<file path="src/rtl/step_pulse_gen_pkg.sv">
// Shared types and default parameters for the single-step push-button conditioner.
package step_pkg;

    typedef enum logic [1:0] {S_IDLE, S_ARM_HI, S_HELD, S_ARM_LO} step_state_t;

    localparam int unsigned DEBOUNCE_CYCLES_DEF = 1000000;
    localparam int unsigned PULSE_CYCLES_DEF    = 4;
    localparam int unsigned REPEAT_DELAY_DEF    = 25000000;
    localparam int unsigned REPEAT_PERIOD_DEF   = 10000000;
    localparam int unsigned STEP_COUNT_W        = 16;

    function automatic int unsigned max2(input int unsigned a, input int unsigned b);
        return (a > b) ? a : b;
    endfunction

endpackage

</file>
<file path="src/rtl/step_pulse_gen_if.sv">
// Key input and conditioned step outputs between the board top and step_pulse_gen.
interface step_pulse_gen_if;
    import step_pkg::*;

    logic                    KeyRaw;
    logic                    Level;
    logic                    Strobe;
    logic                    StepClk;
    logic [STEP_COUNT_W-1:0] StepCount;

    modport master (input KeyRaw, output Level, output Strobe, output StepClk, output StepCount);
    modport slave  (output KeyRaw, input Level, input Strobe, input StepClk, input StepCount);

endinterface

</file>
<file path="src/rtl/step_pulse_gen_sync2.sv">
// Two-flop synchronizer for asynchronous level inputs (keys, switches).
module sync2 (
    input  logic clk,
    input  logic rst,
    input  logic d,
    output logic q
);

    logic meta;

    always_ff @(posedge clk or posedge rst) begin
        if (rst) begin
            meta <= 1'b0;
            q    <= 1'b0;
        end else begin
            meta <= d;
            q    <= meta;
        end
    end

endmodule

</file>
<file path="src/rtl/step_pulse_gen.sv">
// Debounces the step key and produces press strobe, stretched StepClk and a step count.
// Optional auto-repeat while held is enabled by defining AUTO_REPEAT_EN.
module step_pulse_gen
    import step_pkg::*;
#(
    parameter int unsigned DEBOUNCE_CYCLES = DEBOUNCE_CYCLES_DEF,
    parameter int unsigned PULSE_CYCLES    = PULSE_CYCLES_DEF,
    parameter int unsigned REPEAT_DELAY    = REPEAT_DELAY_DEF,
    parameter int unsigned REPEAT_PERIOD   = REPEAT_PERIOD_DEF
) (
    input  logic             Clk,
    input  logic             Reset,
    step_pulse_gen_if.master bus
);

    localparam int unsigned MAX_PARAM = max2(max2(DEBOUNCE_CYCLES, PULSE_CYCLES),
                                             max2(REPEAT_DELAY, REPEAT_PERIOD));
    localparam int unsigned CNT_W     = $clog2(MAX_PARAM) + 1;

    step_state_t             state, state_n;
    logic [CNT_W-1:0]        cnt, cnt_n;
    logic [CNT_W-1:0]        pcnt, pcnt_n;
    logic                    ks;
    logic                    accept;
    logic                    rep_tick;
    logic                    strobe_n;
    logic                    level;
    logic                    strobe;
    logic                    step_clk;
    logic [STEP_COUNT_W-1:0] step_count;

    sync2 u_sync (
        .clk (Clk),
        .rst (Reset),
        .d   (bus.KeyRaw),
        .q   (ks)
    );

    // Debounce FSM: cnt tracks consecutive samples agreeing with the candidate level
    always_comb begin
        state_n = state;
        cnt_n   = cnt;
        accept  = 1'b0;
        case (state)
            S_IDLE: begin
                if (ks) begin
                    state_n = S_ARM_HI;
                    cnt_n   = CNT_W'(1);
                end
            end
            S_ARM_HI: begin
                if (!ks) begin
                    state_n = S_IDLE;
                    cnt_n   = '0;
                end else if (cnt == CNT_W'(DEBOUNCE_CYCLES - 1)) begin
                    state_n = S_HELD;
                    cnt_n   = '0;
                    accept  = 1'b1;
                end else begin
                    cnt_n = cnt + CNT_W'(1);
                end
            end
            S_HELD: begin
                if (!ks) begin
                    state_n = S_ARM_LO;
                    cnt_n   = CNT_W'(1);
                end
            end
            S_ARM_LO: begin
                if (ks) begin
                    state_n = S_HELD;
                    cnt_n   = '0;
                end else if (cnt == CNT_W'(DEBOUNCE_CYCLES - 1)) begin
                    state_n = S_IDLE;
                    cnt_n   = '0;
                end else begin
                    cnt_n = cnt + CNT_W'(1);
                end
            end
            default: begin
                state_n = S_IDLE;
                cnt_n   = '0;
            end
        endcase
    end

`ifdef AUTO_REPEAT_EN
    logic [CNT_W-1:0] rcnt, rcnt_n, rcnt_inc, rep_limit;
    logic             rphase, rphase_n;

    // rcnt pauses in S_ARM_LO; a release bounce (ks=0 in S_HELD) never ticks
    always_comb begin
        rcnt_n    = rcnt;
        rphase_n  = rphase;
        rep_tick  = 1'b0;
        rcnt_inc  = rcnt + CNT_W'(1);
        rep_limit = rphase ? CNT_W'(REPEAT_PERIOD) : CNT_W'(REPEAT_DELAY);
        if (state_n == S_IDLE || state_n == S_ARM_HI) begin
            rcnt_n   = '0;
            rphase_n = 1'b0;
        end else if (state == S_HELD && ks) begin
            if (rcnt_inc == rep_limit) begin
                rep_tick = 1'b1;
                rcnt_n   = '0;
                rphase_n = 1'b1;
            end else begin
                rcnt_n = rcnt_inc;
            end
        end
    end

    always_ff @(posedge Clk or posedge Reset) begin
        if (Reset) begin
            rcnt   <= '0;
            rphase <= 1'b0;
        end else begin
            rcnt   <= rcnt_n;
            rphase <= rphase_n;
        end
    end
`else
    assign rep_tick = 1'b0;
`endif

    assign strobe_n = accept | rep_tick;

    // A new strobe reloads the stretcher so overlapping steps merge into one pulse
    always_comb begin
        pcnt_n = pcnt;
        if (strobe_n) begin
            pcnt_n = CNT_W'(PULSE_CYCLES);
        end else if (pcnt != '0) begin
            pcnt_n = pcnt - CNT_W'(1);
        end
    end

    always_ff @(posedge Clk or posedge Reset) begin
        if (Reset) begin
            state      <= S_IDLE;
            cnt        <= '0;
            pcnt       <= '0;
            level      <= 1'b0;
            strobe     <= 1'b0;
            step_clk   <= 1'b0;
            step_count <= '0;
        end else begin
            state    <= state_n;
            cnt      <= cnt_n;
            pcnt     <= pcnt_n;
            level    <= (state_n == S_HELD) || (state_n == S_ARM_LO);
            strobe   <= strobe_n;
            step_clk <= (pcnt_n != '0);
            if (strobe_n) begin
                step_count <= step_count + STEP_COUNT_W'(1);
            end
        end
    end

    assign bus.Level     = level;
    assign bus.Strobe    = strobe;
    assign bus.StepClk   = step_clk;
    assign bus.StepCount = step_count;

endmodule

</file>
<file path="src/flat_wrapper.sv">
// flat-port wrapper written by rule: the top's interface ports become plain ports
module step_pulse_gen_flat import step_pkg::*;
#(
    parameter int unsigned DEBOUNCE_CYCLES = DEBOUNCE_CYCLES_DEF,
    parameter int unsigned PULSE_CYCLES    = PULSE_CYCLES_DEF,
    parameter int unsigned REPEAT_DELAY    = REPEAT_DELAY_DEF,
    parameter int unsigned REPEAT_PERIOD   = REPEAT_PERIOD_DEF
)
  (Clk, Reset, bus_KeyRaw, bus_Level, bus_Strobe, bus_StepClk, bus_StepCount);
  step_pulse_gen_if bus_i ();
  input  logic Clk;
  input  logic Reset;
  input wire logic [$bits(bus_i.KeyRaw)-1:0] bus_KeyRaw;
  output wire logic [$bits(bus_i.Level)-1:0] bus_Level;
  output wire logic [$bits(bus_i.Strobe)-1:0] bus_Strobe;
  output wire logic [$bits(bus_i.StepClk)-1:0] bus_StepClk;
  output wire logic [$bits(bus_i.StepCount)-1:0] bus_StepCount;
  assign bus_i.KeyRaw = bus_KeyRaw;
  assign bus_Level = bus_i.Level;
  assign bus_Strobe = bus_i.Strobe;
  assign bus_StepClk = bus_i.StepClk;
  assign bus_StepCount = bus_i.StepCount;
  step_pulse_gen #(.DEBOUNCE_CYCLES(DEBOUNCE_CYCLES), .PULSE_CYCLES(PULSE_CYCLES), .REPEAT_DELAY(REPEAT_DELAY), .REPEAT_PERIOD(REPEAT_PERIOD)) u_core (.Clk(Clk), .Reset(Reset), .bus(bus_i));
endmodule
</file>
<file path="config.mk">
export PLATFORM = ihp-sg13g2
export DESIGN_NAME = step_pulse_gen_flat
export DESIGN_NICKNAME = d
export VERILOG_FILES = /design/src/rtl/step_pulse_gen_pkg.sv /design/src/rtl/step_pulse_gen_if.sv /design/src/rtl/step_pulse_gen_sync2.sv /design/src/rtl/step_pulse_gen.sv /design/src/flat_wrapper.sv
export SDC_FILE = /design/constraint.sdc
export NUM_CORES = 1
export LEC_CHECK = 0
export BUFFER_PORTS_ARGS = -buffer_cell sg13g2_buf_2
export CORE_UTILIZATION = 60
export CTS_BUF_LIST = sg13g2_buf_4 sg13g2_buf_8
export DETAILED_ROUTE_END_ITERATION = 16
export PLACE_DENSITY = 0.82
export SLEW_MARGIN = 20
export SYNTH_ARGS = -nofsm -noshare
export SYNTH_HDL_FRONTEND = slang
export SYNTH_HIERARCHICAL = 1
export SYNTH_SLANG_ARGS = --single-unit
</file>
<file path="constraint.sdc">
create_clock -name Clk -period 1.75 [get_ports Clk]
set_input_delay 0.0875 -clock Clk [delete_from_list [all_inputs] [get_ports Clk]]
set_output_delay 0.0875 -clock Clk [all_outputs]
set_load 0.05 [all_outputs]
</file>
# --- Yosys cells after proc, flatten, opt, wreduce, memory -nomap -nowiden ---
# Index checks and enable logic that the tools add are counted.
totals:
  ff_bits: 75
  output_inout_bits: 19
  elab_cells: 43
op_classes:
  add_sub_neg: 3
  eq_ne: 8
  n_mux: 18
  reduce_logical: 5
ops:
  columns: ["op", "n"]
  rows:
  - ["$mux 26", 7]
  - ["$pmux 26 s4", 1]
  - ["$reduce_bool 26->1", 2]
  - ["$add 26x1->26 const B", 1]
  - ["$eq 26x20->1 const B", 1]
  - ["$sub 26x1->26 const B", 1]
  - ["$add 16x1->16 const B", 1]
  - ["$mux 2", 6]
  - ["$eq 2x2->1 const B", 4]
  - ["$pmux 2 s4", 1]
  - ["$ne 2x2->1 const B", 2]
  - ["$mux 1", 3]
  - ["$eq 2x1->1 const B", 1]
  - ["$logic_not 2->1", 1]
  - ["$reduce_and 2->1", 1]
  - ["$logic_or 1x1->1", 1]

# --- Depth between registers and ports, before layout ---
# Gate-level depths: netlist (run 1).
logic_depth:
  ltp_word: 6
  depth_mapped: 8
  ltp_nobuf: 5

# --- Hierarchy ---
# The synthesis (run 1) kept the hierarchy.
by_module_without_submodules:
  columns: ["module", "instances", "cells_each", "area_each_um2", "seq_area_each_um2"]
  rows:
  - ["step_pulse_gen", 1, 408, 6865.3, 3527.2]
  - ["sync2", 1, 3, 105.2, 98.0]

# --- Worst setup path before layout (run 1) ---
# OpenSTA, ideal clock, no wires.
synth_path:
  kind: "register to register"
  startpoint: "reg u_core.step_count[4], in the netlist u_core/bus.StepCount[4]"
  endpoint: "reg u_core.step_count[15], in the netlist u_core/bus.StepCount[15]"
  setup_time_ns: 0.129
  arrival_ns: 1.226
  required_ns: 1.621
  slack_ns: 0.395
  path_stages_with_launch: 6
  n_path_buf: 0
  synth_period_minus_slack_ns: 1.355
  path_cell_list: "dfrbpq_1 -> and3_1 -> and4_1 -> nand4_1 -> nor4_1 -> xor2_1"
synth_between:
  elab_chain_cells: 1
synth_rtl:
  columns: ["element", "line", "rtl"]
  rows:
  - ["from (decl)", "step_pulse_gen.sv:30", "logic [STEP_COUNT_W-1:0] step_count;"]
  - ["from (signal assigned)", "step_pulse_gen.sv:154", "step_count <= step_count + STEP_COUNT_W'(1);"]
  - ["$add 16x1->16", "step_pulse_gen.sv:154", null]
# No other way between the ends.
# A chain may end at the register's enable or synchronous reset.

# --- Final worst setup path (run 1) ---
layout_path:
  startpoint: "reg u_core.pcnt[10]"
  endpoint: "reg u_core.pcnt[7]"
layout_between:
  elab_chain_cells: 3
layout_rtl:
  columns: ["element", "line", "rtl"]
  rows:
  - ["from (decl)", "step_pulse_gen.sv:22", "logic [CNT_W-1:0] pcnt, pcnt_n;"]
  - ["from (signal assigned)", "step_pulse_gen.sv:149", "pcnt <= pcnt_n;"]
  - ["$reduce_bool 26->1", "step_pulse_gen.sv:132", "end else if (pcnt != '0) begin"]
  - ["$mux 26", "step_pulse_gen.sv:132", null]
  - ["$mux 26", "step_pulse_gen.sv:130", "if (strobe_n) begin"]
  - ["net u_core.pcnt_n[7]", "step_pulse_gen.sv:22", null]
# The timed path passes the listed nets, and every way through them passes these cells.

==> results of run 1 <==
## power groups by stage
stage / clock (mW) / sequential, mW / combinational [mW]
2_1_floorplan: 0 / 2.33 / 0.0432
3_5_place_dp: 0 / 2.33 / 0.0681
6_report: 1.15 / 2.30 / 0.0708
3_3_place_gp: 0 / 2.33 / 0.0655
4_1_cts: 1.17 / 2.30 / 0.0709
5_1_grt: 1.23 / 2.30 / 0.0794
## what timing repair did
item / CTS / global route
endpoints found under the setup margin: 0 / 7
setup buffers: 0 / 3
hold buffers: 2 / 0
endpoints found under the hold margin: 3 / 0
## metrics by stage
stage	util	area, µm²	std cells
finish	0.680	7740	480
CTS	0.677	7710	477
global route	0.680	7740	480
global placement	0.637	7250	452
detailed placement	0.637	7250	452
floorplan	-	6970	411
## final cells by class
cell class                 instances  area (µm²)  area share
sequential                        74        3630       0.468
multi-input combinational        291        2990       0.386
timing repair buffer              64         548      0.0708
clock buffer                      17         392      0.0506
inverter                          28         154      0.0199
clock inverter                     6        32.7     0.00422
## sequential cells by signal, indices dropped and copies added, names as in the netlist
name / count
u_core/u_sync/meta: 1
u_core/u_sync/q: 1
u_core/bus.Level: 1
u_core/bus.Strobe: 1
u_core/cnt: 26
u_core/state: 1
u_core/bus.StepClk: 1
u_core/pcnt: 26
u_core/bus.StepCount: 16
## critical path, delay by kind of cell (launching register included)
family	cells	cell delay (ps)
DFF	1	220
buffers and inverters	2	390
AOI/OAI and AO/OA	1	130
and+or+nand+nor	4	690
## cells by family after synthesis
group | synth area share
AO/OA/AOI/OAI | 0.0926
XOR/XNOR | 0.0666
buffers and inverters | 0.0508
flip-flops | 0.520
multiplexers | 0.00260
AND/OR/NAND/NOR | 0.267
## worst paths after layout
path                                              start                   endpoint  slack (ps)  depth (start not counted)
setup / recovery              u_core/pcnt[10]$_DFF_PP0_   u_core/pcnt[7]$_DFF_PP0_         180                          7
hold / removal             u_core/u_sync/meta$_DFF_PP0_  u_core/u_sync/q$_DFF_PP0_         200                          0
setup reg to reg              u_core/pcnt[10]$_DFF_PP0_   u_core/pcnt[7]$_DFF_PP0_         180                          7
hold reg to reg            u_core/u_sync/meta$_DFF_PP0_  u_core/u_sync/q$_DFF_PP0_         200                          0
max in group asynchronous                         Reset  u_core/pcnt[17]$_DFF_PP0_         730                          5
min in group asynchronous                         Reset  u_core/u_sync/q$_DFF_PP0_         330                          3
## layer usage
metal	vias to the layer above	wire, µm
Metal2	1473	6200
Metal1	1631	-
Metal5	-	0
Metal3	95	4710
Metal4	0	407
## cells in the final DEF (no fill, tap or decap), types with 2 or more instances in the layout
| cell | instances |
|---|---|
| xor2_1 | 19 |
| nand3b_1 | 6 |
| nor2_1 | 38 |
| nand2b_1 | 2 |
| buf_4 | 4 |
| nor3_2 | 6 |
| and2_1 | 5 |
| xnor2_1 | 13 |
| or4_1 | 4 |
| or2_1 | 6 |
| nor3_1 | 17 |
| and4_1 | 4 |
| a21oi_1 | 19 |
| buf_2 | 24 |
| dlygate4sd3_1 | 2 |
| a22oi_1 | 11 |
| nand2_1 | 33 |
| nor2b_1 | 2 |
| and3_1 | 5 |
| nand3_1 | 28 |
| dfrbpq_1 | 74 |
| buf_1 | 35 |
| or3_1 | 2 |
| nor4_2 | 6 |
| nand4_1 | 17 |
| o21ai_1 | 32 |
| inv_1 | 33 |
| nor4_1 | 10 |
| buf_8 | 16 |
| a21o_1 | 5 |
==> metrics.md, run 1 <==
| Metric | Value |
|---|---|
| FP Rows | `28` |
| Synthesized cell area | `0.00697 mm²` |
| H-tree depth | `4` |
| Outcome | `finished with violations` |
| Share of the synthesized area in the top cell type | `0.520` |
| Metal4 GRT Util | `0` |
| Setup TNS | `0 ps` |
| Max-fanout violation count | `1` |
| Num ports | `22` |
| Req. time, crit path | `1960 ps` |
| Clock latency at the later pin of the worst-skew pair | `340 ps` |
| Largest area contributor in the netlist | `dfrbpq_1` |
| Worst Tran Pin Value | `342 ps` |
| Post-Route WL | `11.3 mm` |
| YS warnings | `5` |
| Vias in the first global route | `3,124` |
| CP Cell Sequence | `nor3_1 -> and3_1 -> nand3b_1 -> o21ai_1 -> buf_1 -> buf_1 -> nor2_1` |
| Top cells by area, synth | `dfrbpq_1 (52%), o21ai_1 (4.2%), nor2_1 (4.0%)` |
| Final net count | `479` |
| Worst slew margin | `0.864` |
| RSZ-0062 raised after global routing | `no` |
| Share of cells above drive strength 1 | `0.119` |
| Max Slew Vio Count | `0` |
| GPL Wtd Cong | `0.455` |
| Drt wl/cell | `23.6 µm` |
| N_diodes | `0` |
| Worst EP arrival | `1770 ps` |
| Core ar. | `0.0114 mm²` |
| Worst hold slack | `198 ps` |
| Starting Density | `0.613` |
| Hpwl dp | `8.13 mm` |
| PortBufs | `21` |
| P_int | `3.01 mW` |
| GRT Overall Usage | `0.0794` |
| Most frequent cells after synthesis | `dfrbpq_1 (74), nor2_1 (38), nand2_1 (33)` |
| Routing usage on Metal2 | `0.210` |
| Pleak | `274 nW` |
| Power density over cell area | `455 mW/mm²` |
| Die area | `0.0204 mm²` |
| Logic pwr share | `0.020` |
| Switching power | `0.510 mW` |
| Syn nets | `414` |
| Hold WC Path Type | `flip-flop to flip-flop` |
| Critical path peak fanout | `8` |
| Clock Tree Root | `buf_4` |
| Dpl ws | `132 ps` |
| Cells after Synth | `411` |
| CP max stage delay | `240 ps` |
| Kind of critical path | `flip-flop to flip-flop` |
| CTS tree | `built` |
| Antenna viol nets, final | `0` |
| Syn Area/Cell | `17.0 µm²` |
| Crit end category | `flip-flop` |
| Seq/Total Area, Yosys | `0.520` |
| Hold Fails Final Rpt | `0` |
| CTS buffer count | `17` |
| Max-cap violations | `0` |
| Die width | `143 µm` |
| Count leader, synth | `dfrbpq_1` |
| Total grt overflow | `0` |
| Vias per cell | `6.66` |
| Die Y | `143 µm` |
| Max Fclk | `639 MHz` |
| Startpoint types | `flip-flop` |
| Tap Count | `0` |
| Failing checks | `fanout limit` |
| Drc violations | `0` |
| Final setup viols | `0` |
| Final period util | `0.894` |
| #FFs+latches synth | `74` |
| Clock transition at path regs | `30 ps` |
| Global route hottest layer | `Metal2` |
| Synth Flop Type | `dfrbpq_1` |
| Skew final | `10.6 ps` |
| 1st-pass router iterations | `4` |
| Clk sinks | `74` |
| 1st-iter DRT viols | `272` |
| Post-route setup slack | `185 ps` |
| Clock share of power | `0.327` |
| Filler Cells Inserted | `531` |
| Largest net degree at the start of global routing | `17` |
| CTS resizes | `0` |
| Final period demand of the worst path | `1570 ps` |
| CP max stage cell | `nor3_1` |
| Most frequent cell on the critical path | `buf_1` |
| Clock tree buffer depth | `2` |
| Worst VDD drop | `5.17 mV` |
| Library cells used by synthesis | `31` |
| Overall Power | `3.52 mW` |
| Vias | `3,199` |
| Area Growth Syn to Fin | `11.1%` |
| Global-route wire length before repair | `18.6 mm` |
| Initial antenna violation count | `0` |
| Grt Metal3 use | `0.118` |
| Switch share | `0.145` |
| Sequential share of power | `0.653` |
No activity file was read; power rests on OpenSTA's default activity.
==> inputs of run 2 (changes only) <==
PLACE_DENSITY = 0.91   (was 0.82)
==> run 2 against run 1 <==
  * The run still ends with fanout limit unresolved
  * Global-route usage grew 0.40 points
  * Non-clock buffer count is 1 lower
  * Count of clock-buffer cells in the layout stayed put
  * Worst setup slack got worse by 47 ps
  * Flip-flop and latch count is the same
  * Design area fell by 0.35%
  * Critical path type unchanged
==> metrics.md, run 2 (synthesis gave the netlist of run 1 again) <==
| Metric | Value |
|---|---|
| CTS buffer count | `17 (unchanged)` |
| Starting Density | `0.613 (unchanged)` |
| Most frequent cells in the layout | `dfrbpq_1 (74), nor2_1 (38), buf_1 (36)` |
| Worst VDD drop | `6.54 mV (+26%)` |
| Largest net degree at the start of global routing | `17 (unchanged)` |
| CP Cell Sequence | `nand4_1 -> buf_1 -> nor3_1 -> nand4_1 -> buf_1 -> nand4_1 -> a22oi_1` |
| Kind of critical path | `flip-flop to flip-flop` |
| Worst hold slack | `190 ps (-8.10 ps)` |
| Skew final | `4.00 ps (-6.56 ps)` |
| CP max stage delay | `330 ps (+90 ps)` |
| Worst Tran Pin Value | `377 ps (+35.3 ps)` |
| N_diodes | `0 (unchanged)` |
| Clock Tree Root | `buf_4` |
| Startpoint types | `flip-flop` |
| Num ports | `22 (unchanged)` |
| Die area | `0.0204 mm² (unchanged)` |
| Dpl ws | `186 ps (+54.5 ps)` |
| 1st-iter DRT viols | `315 (+16%)` |
| Tap Count | `0 (unchanged)` |
| Most frequent cell on the critical path | `nand4_1` |
| Max-fanout violation count | `1 (unchanged)` |
| Post-Route WL | `12.1 mm (+6.8%)` |
| Vias in the first global route | `3,140 (+0.51%)` |
| Outcome | `finished with violations` |
| Clock latency at the later pin of the worst-skew pair | `340 ps (about the same)` |
| Final period demand of the worst path | `1610 ps (+46.5 ps)` |
| Logic pwr share | `0.020 (about the same)` |
| Req. time, crit path | `1960 ps (about the same)` |
| Drc violations | `0 (unchanged)` |
| Final period util | `0.921 (+0.0266)` |
| Crit end category | `flip-flop` |
| Max Slew Vio Count | `0 (unchanged)` |
| Switch share | `0.146 (+0.000962)` |
| Total grt overflow | `0 (unchanged)` |
| CTS tree | `built` |
| Global-route wire length before repair | `19.3 mm (+4.1%)` |
| Origin of the worst min-delay path | `u_core/u_sync/meta$_DFF_PP0_` |
| Setup TNS | `0 ps (unchanged)` |
| GPL Wtd Cong | `0.455 (-0.20%)` |
| Most common cell after layout, fill and taps aside | `dfrbpq_1` |
| Worst EP arrival | `1820 ps (+50 ps)` |
| Failing checks | `fanout limit` |
| Core ar. | `0.0114 mm² (unchanged)` |
| GRT Overall Usage | `0.0834 (+0.00399)` |
| Antenna viol nets, final | `0 (unchanged)` |
| Hold Fails Final Rpt | `0 (unchanged)` |
| Drt wl/cell | `25.2 µm (+7.0%)` |
| Reg-to-Reg Start | `u_core/cnt[0]$_DFFE_PP0P_` |
| Die Y | `143 µm (unchanged)` |
| RSZ-0062 raised after global routing | `no` |
| Pleak | `284 nW (+3.5%)` |
| CP max stage cell | `nand4_1` |
| Share of cells above drive strength 1 | `0.115 (-0.00393)` |
| Clock transition at path regs | `30 ps (about the same)` |
| Die width | `143 µm (unchanged)` |
| Initial antenna violation count | `0 (unchanged)` |
| PortBufs | `21 (unchanged)` |
| Switching power | `0.514 mW (+0.77%)` |
| P_int | `3.01 mW (about the same)` |
| Worst slew margin | `0.850 (-0.0141)` |
| Max Fclk | `620 MHz (-2.9%)` |
| Vias | `3,275 (+2.4%)` |
| Power density over cell area | `457 mW/mm² (+0.45%)` |
| Clock tree buffer depth | `2 (unchanged)` |
| 1st-pass router iterations | `4 (unchanged)` |
| Clk sinks | `74 (unchanged)` |
| Sequential share of power | `0.653 (about the same)` |
| Critical path origin | `u_core/cnt[0]$_DFFE_PP0P_` |
| Setup bufs post-CTS | `0 (unchanged)` |
| Clock share of power | `0.328 (about the same)` |
| FP Rows | `28 (unchanged)` |
| Critical path peak fanout | `7 (-1)` |
| Vias per cell | `6.84 (+2.6%)` |
| Final setup viols | `0 (unchanged)` |
| Max-cap violations | `0 (unchanged)` |
| Area Growth Syn to Fin | `10.7%` |
| H-tree depth | `4 (unchanged)` |
| Post-route setup slack | `138 ps (-46.5 ps)` |
| Hpwl dp | `8.65 mm (+6.3%)` |
| Final net count | `478 (-0.21%)` |
| Hold WC Path Type | `flip-flop to flip-flop` |
==> run 2: changes by cell type in the layout (fill, tap and decap cells not counted), sizes merged <==
cell / previous run / this run
buf: 79 / 78
==> run 2: final timing paths <==
path,end,slack [ps],cells past startpoint
max in group asynchronous,u_core/pcnt[20]$_DFF_PP0_,740,5
min in group asynchronous,u_core/u_sync/q$_DFF_PP0_,330,3
setup reg to reg,u_core/cnt[19]$_DFFE_PP0P_,140,7
hold reg to reg,u_core/u_sync/q$_DFF_PP0_,190,0
setup / recovery,u_core/cnt[19]$_DFFE_PP0P_,140,7
hold / removal,u_core/u_sync/q$_DFF_PP0_,190,0
==> run 2: layer usage <==
layer | wire length (µm) | vias to the layer above | global-route usage
Metal4 | 569 | 2 | 0
Metal3 | 4750 | 138 | 0.116
Metal5 | 9 | - | 0
Metal2 | 6750 | 1505 | 0.231
Metal1 | - | 1630 | -
==> run 2: stage by stage <==
| stage | total power [mW] | util | instance area (µm²) | instances |
|---|---|---|---|---|
| 2_1_floorplan | 2.37 | - | 6970 | 411 |
| 4_1_cts | 3.54 | 0.678 | 7710 | 479 |
| 3_5_place_dp | 2.39 | 0.638 | 7260 | 454 |
| 6_report | 3.53 | 0.678 | 7720 | 479 |
| 3_3_place_gp | 2.39 | 0.638 | 7260 | 454 |
| 5_1_grt | 3.62 | 0.678 | 7720 | 479 |
==> run 2: power groups by stage <==
stage / registers, mW / logic [mW] / clock network [mW]
2_1_floorplan: 2.33 / 0.0432 / 0
4_1_cts: 2.30 / 0.0690 / 1.17
6_report: 2.30 / 0.0690 / 1.16
3_3_place_gp: 2.33 / 0.0626 / 0
3_5_place_dp: 2.33 / 0.0660 / 0
5_1_grt: 2.30 / 0.0769 / 1.24
==> run 2: layout make-up <==
| cell class | count | area (µm²) |
|---|---|---|
| Fill cell | 492 | 3660 |
| Sequential cell | 74 | 3630 |
| Multi-Input combinational cell | 291 | 2990 |
| Timing Repair Buffer | 63 | 521 |
| Clock buffer | 17 | 392 |
| Inverter | 28 | 154 |
| Clock inverter | 6 | 32.7 |
==> run 2: repair_timing <==
item,CTS,global route
hold endpoints to repair,3,0
resized for setup,0,1
hold buffers,2,0
endpoints found under the setup margin,0,1
==> run 2: worst max-delay path, delay by kind of cell, from the launching register on <==
kind,cells,cell delay [ps]
and+or+nand+nor,4,760
buffers and inverters,2,390
DFF,1,250
AOI/OAI and AO/OA,1,80
==> inputs of run 3 (changes only) <==
RECOVER_POWER = 25   (was default)
==> run 3 against run 2 <==
  * The run still ends with fanout limit unresolved
  * Global-route usage did not move
  * Non-clock buffer count unchanged
  * Total power hardly changed
  * Combinational power is 1% lower
  * Sequential power barely moved
  * Die area unchanged
  * Register-to-register slack barely moved
  * Sequential share of layout area rose by 0.077 points
  * Worst hold slack hardly changed
  * Largest cell class unchanged
==> metrics.md, run 3 (synthesis gave the netlist of run 1 again) <==
| Metric | Value |
|---|---|
| Outcome | `finished with violations` |
| Failing checks | `fanout limit` |
| Startpoint types | `flip-flop` |
| H-tree depth | `4 (unchanged)` |
| DRT Metal2 WL | `6.72 mm (-0.43%)` |
| N_diodes | `0 (unchanged)` |
| Setup bufs post-CTS | `0 (unchanged)` |
| Reg-to-Reg Start | `u_core/cnt[0]$_DFFE_PP0P_` |
| Tap Count | `0 (unchanged)` |
| Worst EP arrival | `1820 ps (about the same)` |
| Clock tree buffer depth | `2 (unchanged)` |
| Most common cell after layout, fill and taps aside | `dfrbpq_1` |
| Starting Density | `0.613 (unchanged)` |
| Core ar. | `0.0114 mm² (unchanged)` |
| Global-route wire length before repair | `19.3 mm (unchanged)` |
| Clk sinks | `74 (unchanged)` |
| Critical path peak fanout | `7 (unchanged)` |
| Antenna viol nets, final | `0 (unchanged)` |
| FP Rows | `28 (unchanged)` |
| Kind of critical path | `flip-flop to flip-flop` |
| Final net count | `478 (unchanged)` |
| Power density over cell area | `458 mW/mm² (about the same)` |
| 1st-iter DRT viols | `298 (-5.4%)` |
| CP max stage delay | `320 ps (about the same)` |
| Initial antenna violation count | `0 (unchanged)` |
| Worst hold path cell count | `0 (unchanged)` |
| 1st-pass router iterations | `4 (unchanged)` |
| GPL Wtd Cong | `0.455 (unchanged)` |
| Die area | `0.0204 mm² (unchanged)` |
| Req. time, crit path | `1960 ps (about the same)` |
| CTS tree | `built` |
| Num ports | `22 (unchanged)` |
| Max Slew Vio Count | `0 (unchanged)` |
| Skew final | `3.67 ps (-0.324 ps)` |
| Hold WC Path Type | `flip-flop to flip-flop` |
| Max Fclk | `623 MHz (+0.47%)` |
| Worst Tran Pin Value | `377 ps (-0.314 ps)` |
| Die width | `143 µm (unchanged)` |
| Total grt overflow | `0 (unchanged)` |
| CTS buffer count | `17 (unchanged)` |
| Pleak | `284 nW (about the same)` |
| Worst VDD drop | `6.52 mV (-0.21%)` |
| Reg2Reg Depth | `7 (unchanged)` |
| Drt wl/cell | `25.1 µm (-0.39%)` |
| Clock latency at the later pin of the worst-skew pair | `340 ps (about the same)` |
| Clock transition at path regs | `30 ps (about the same)` |
| Share of cells above drive strength 1 | `0.100 (-0.0146)` |
| Final period demand of the worst path | `1600 ps (-7.61 ps)` |
| Setup TNS | `0 ps (unchanged)` |
| Metal4 WL | `513 µm (-9.8%)` |
| Vias | `3,279 (+0.12%)` |
| Origin of the worst min-delay path | `u_core/u_sync/meta$_DFF_PP0_` |
| Crit end category | `flip-flop` |
| R2R Setup Slk | `150 ps (about the same)` |
| Most frequent cell on the critical path | `nand4_1` |
| R2r endpoint | `u_core/cnt[19]$_DFFE_PP0P_` |
| CP max stage cell | `nand4_1` |
| DR WL Metal3 | `4.79 mm (+0.78%)` |
| Largest net degree at the start of global routing | `17 (unchanged)` |
| Drc violations | `0 (unchanged)` |
| CP Cell Sequence | `nand4_1 -> buf_1 -> nor3_1 -> nand4_1 -> buf_1 -> nand4_1 -> a22oi_1` |
| Post-Route WL | `12.0 mm (-0.39%)` |
| PortBufs | `21 (unchanged)` |
| Max-fanout violation count | `1 (unchanged)` |
| Filler Cells Inserted | `494 (+0.41%)` |
| Final period util | `0.917 (-0.00435)` |
| Vias per cell | `6.85 (+0.12%)` |
| GRT Overall Usage | `0.0834 (unchanged)` |
| Clock Tree Root | `buf_4` |
| Final setup viols | `0 (unchanged)` |
| Die Y | `143 µm (unchanged)` |
| Overall Power | `3.53 mW (about the same)` |
| Worst slew margin | `0.850 (about the same)` |
| Hold Fails Final Rpt | `0 (unchanged)` |
| Max-cap violations | `0 (unchanged)` |
| Area Growth Syn to Fin | `10.5%` |
| Hold Path Sink | `u_core/u_sync/q$_DFF_PP0_` |
| RSZ-0062 raised after global routing | `no` |
| Vias in the first global route | `3,140 (unchanged)` |
| Most frequent cells in the layout | `dfrbpq_1 (74), buf_1 (42), nor2_1 (38)` |
| Hpwl dp | `8.65 mm (unchanged)` |
==> run 3: cell types whose count changed in the layout (fill, tap and decap cells not counted) <==
| cell | delta |
|---|---|
| buf_2 | -6 |
| buf_1 | +6 |
| inv_2 | -1 |
| inv_1 | +1 |
==> run 3: metrics by stage <==
stage	hold WS, ps	instance area [µm²]	setup WS [ps]	std cells	util
5_1_grt	183	7700	27.5	479	0.677
3_3_place_gp	181	7260	254	454	0.638
4_1_cts	195	7710	108	479	0.678
2_1_floorplan	120	6970	200	411	-
6_report	190	7700	146	479	0.677
3_5_place_dp	180	7260	186	454	0.638
==> run 3: what timing repair did <==
action                     in CTS  in global routing
gates resized for setup         0                  1
hold buffers                    2                  0
hold endpoints to repair        3                  0
setup endpoints to repair       0                  1
==> run 3: worst max path at each step <==
| stage | startpoint | endpoint | slack (ps) | depth (start not counted) |
|---|---|---|---|---|
| 6_report | u_core/cnt[0]$_DFFE_PP0P_ | u_core/cnt[19]$_DFFE_PP0P_ | 150 | 7 |
| 3_3_place_gp | u_core/cnt[0]$_DFFE_PP0P_ | u_core/cnt[19]$_DFFE_PP0P_ | 250 | 7 |
| 2_1_floorplan | Reset | u_core/bus.Level$_DFF_PP0_ | 200 | 1 |
| 3_5_place_dp | u_core/cnt[0]$_DFFE_PP0P_ | u_core/bus.StepCount[12]$_DFFE_PP0P_ | 190 | 7 |
| 5_1_grt | u_core/cnt[0]$_DFFE_PP0P_ | u_core/cnt[18]$_DFFE_PP0P_ | 30 | 7 |
| 4_1_cts | u_core/cnt[0]$_DFFE_PP0P_ | u_core/bus.StepCount[12]$_DFFE_PP0P_ | 110 | 7 |
==> run 3: per-layer routing <==
layer	track usage	vias up	part of all wire
Metal1	-	1629	-
Metal2	0.231	1527	0.56
Metal3	0.116	121	0.40
Metal4	0	2	0.043
Metal5	0	-	0.00075
==> run 3: cell type report <==
class | count | area [µm²] | area share
Inverter | 28 | 152 | 0.0198
Sequential cell | 74 | 3630 | 0.471
Clock buffer | 17 | 392 | 0.0509
Clock inverter | 6 | 32.7 | 0.00424
Timing Repair Buffer | 63 | 510 | 0.0662
Multi-Input combinational cell | 291 | 2990 | 0.388
==> run 3: where the power goes <==
| group | internal (mW) | switching [mW] | total (mW) |
|---|---|---|---|
| clock | 0.699 | 0.455 | 1.15 |
| combinational | 0.0202 | 0.0481 | 0.0683 |
| sequential | 2.29 | 0.00826 | 2.30 |
| total | 3.01 | 0.512 | 3.53 |
==> run 3: critical path, delay by kind of cell, from the launching register on <==
| kind | cells | cell delay, ps |
|---|---|---|
| and+or+nand+nor | 4 | 750 |
| DFF | 1 | 250 |
| AOI/OAI and AO/OA | 1 | 80 |
| buffers and inverters | 2 | 400 |
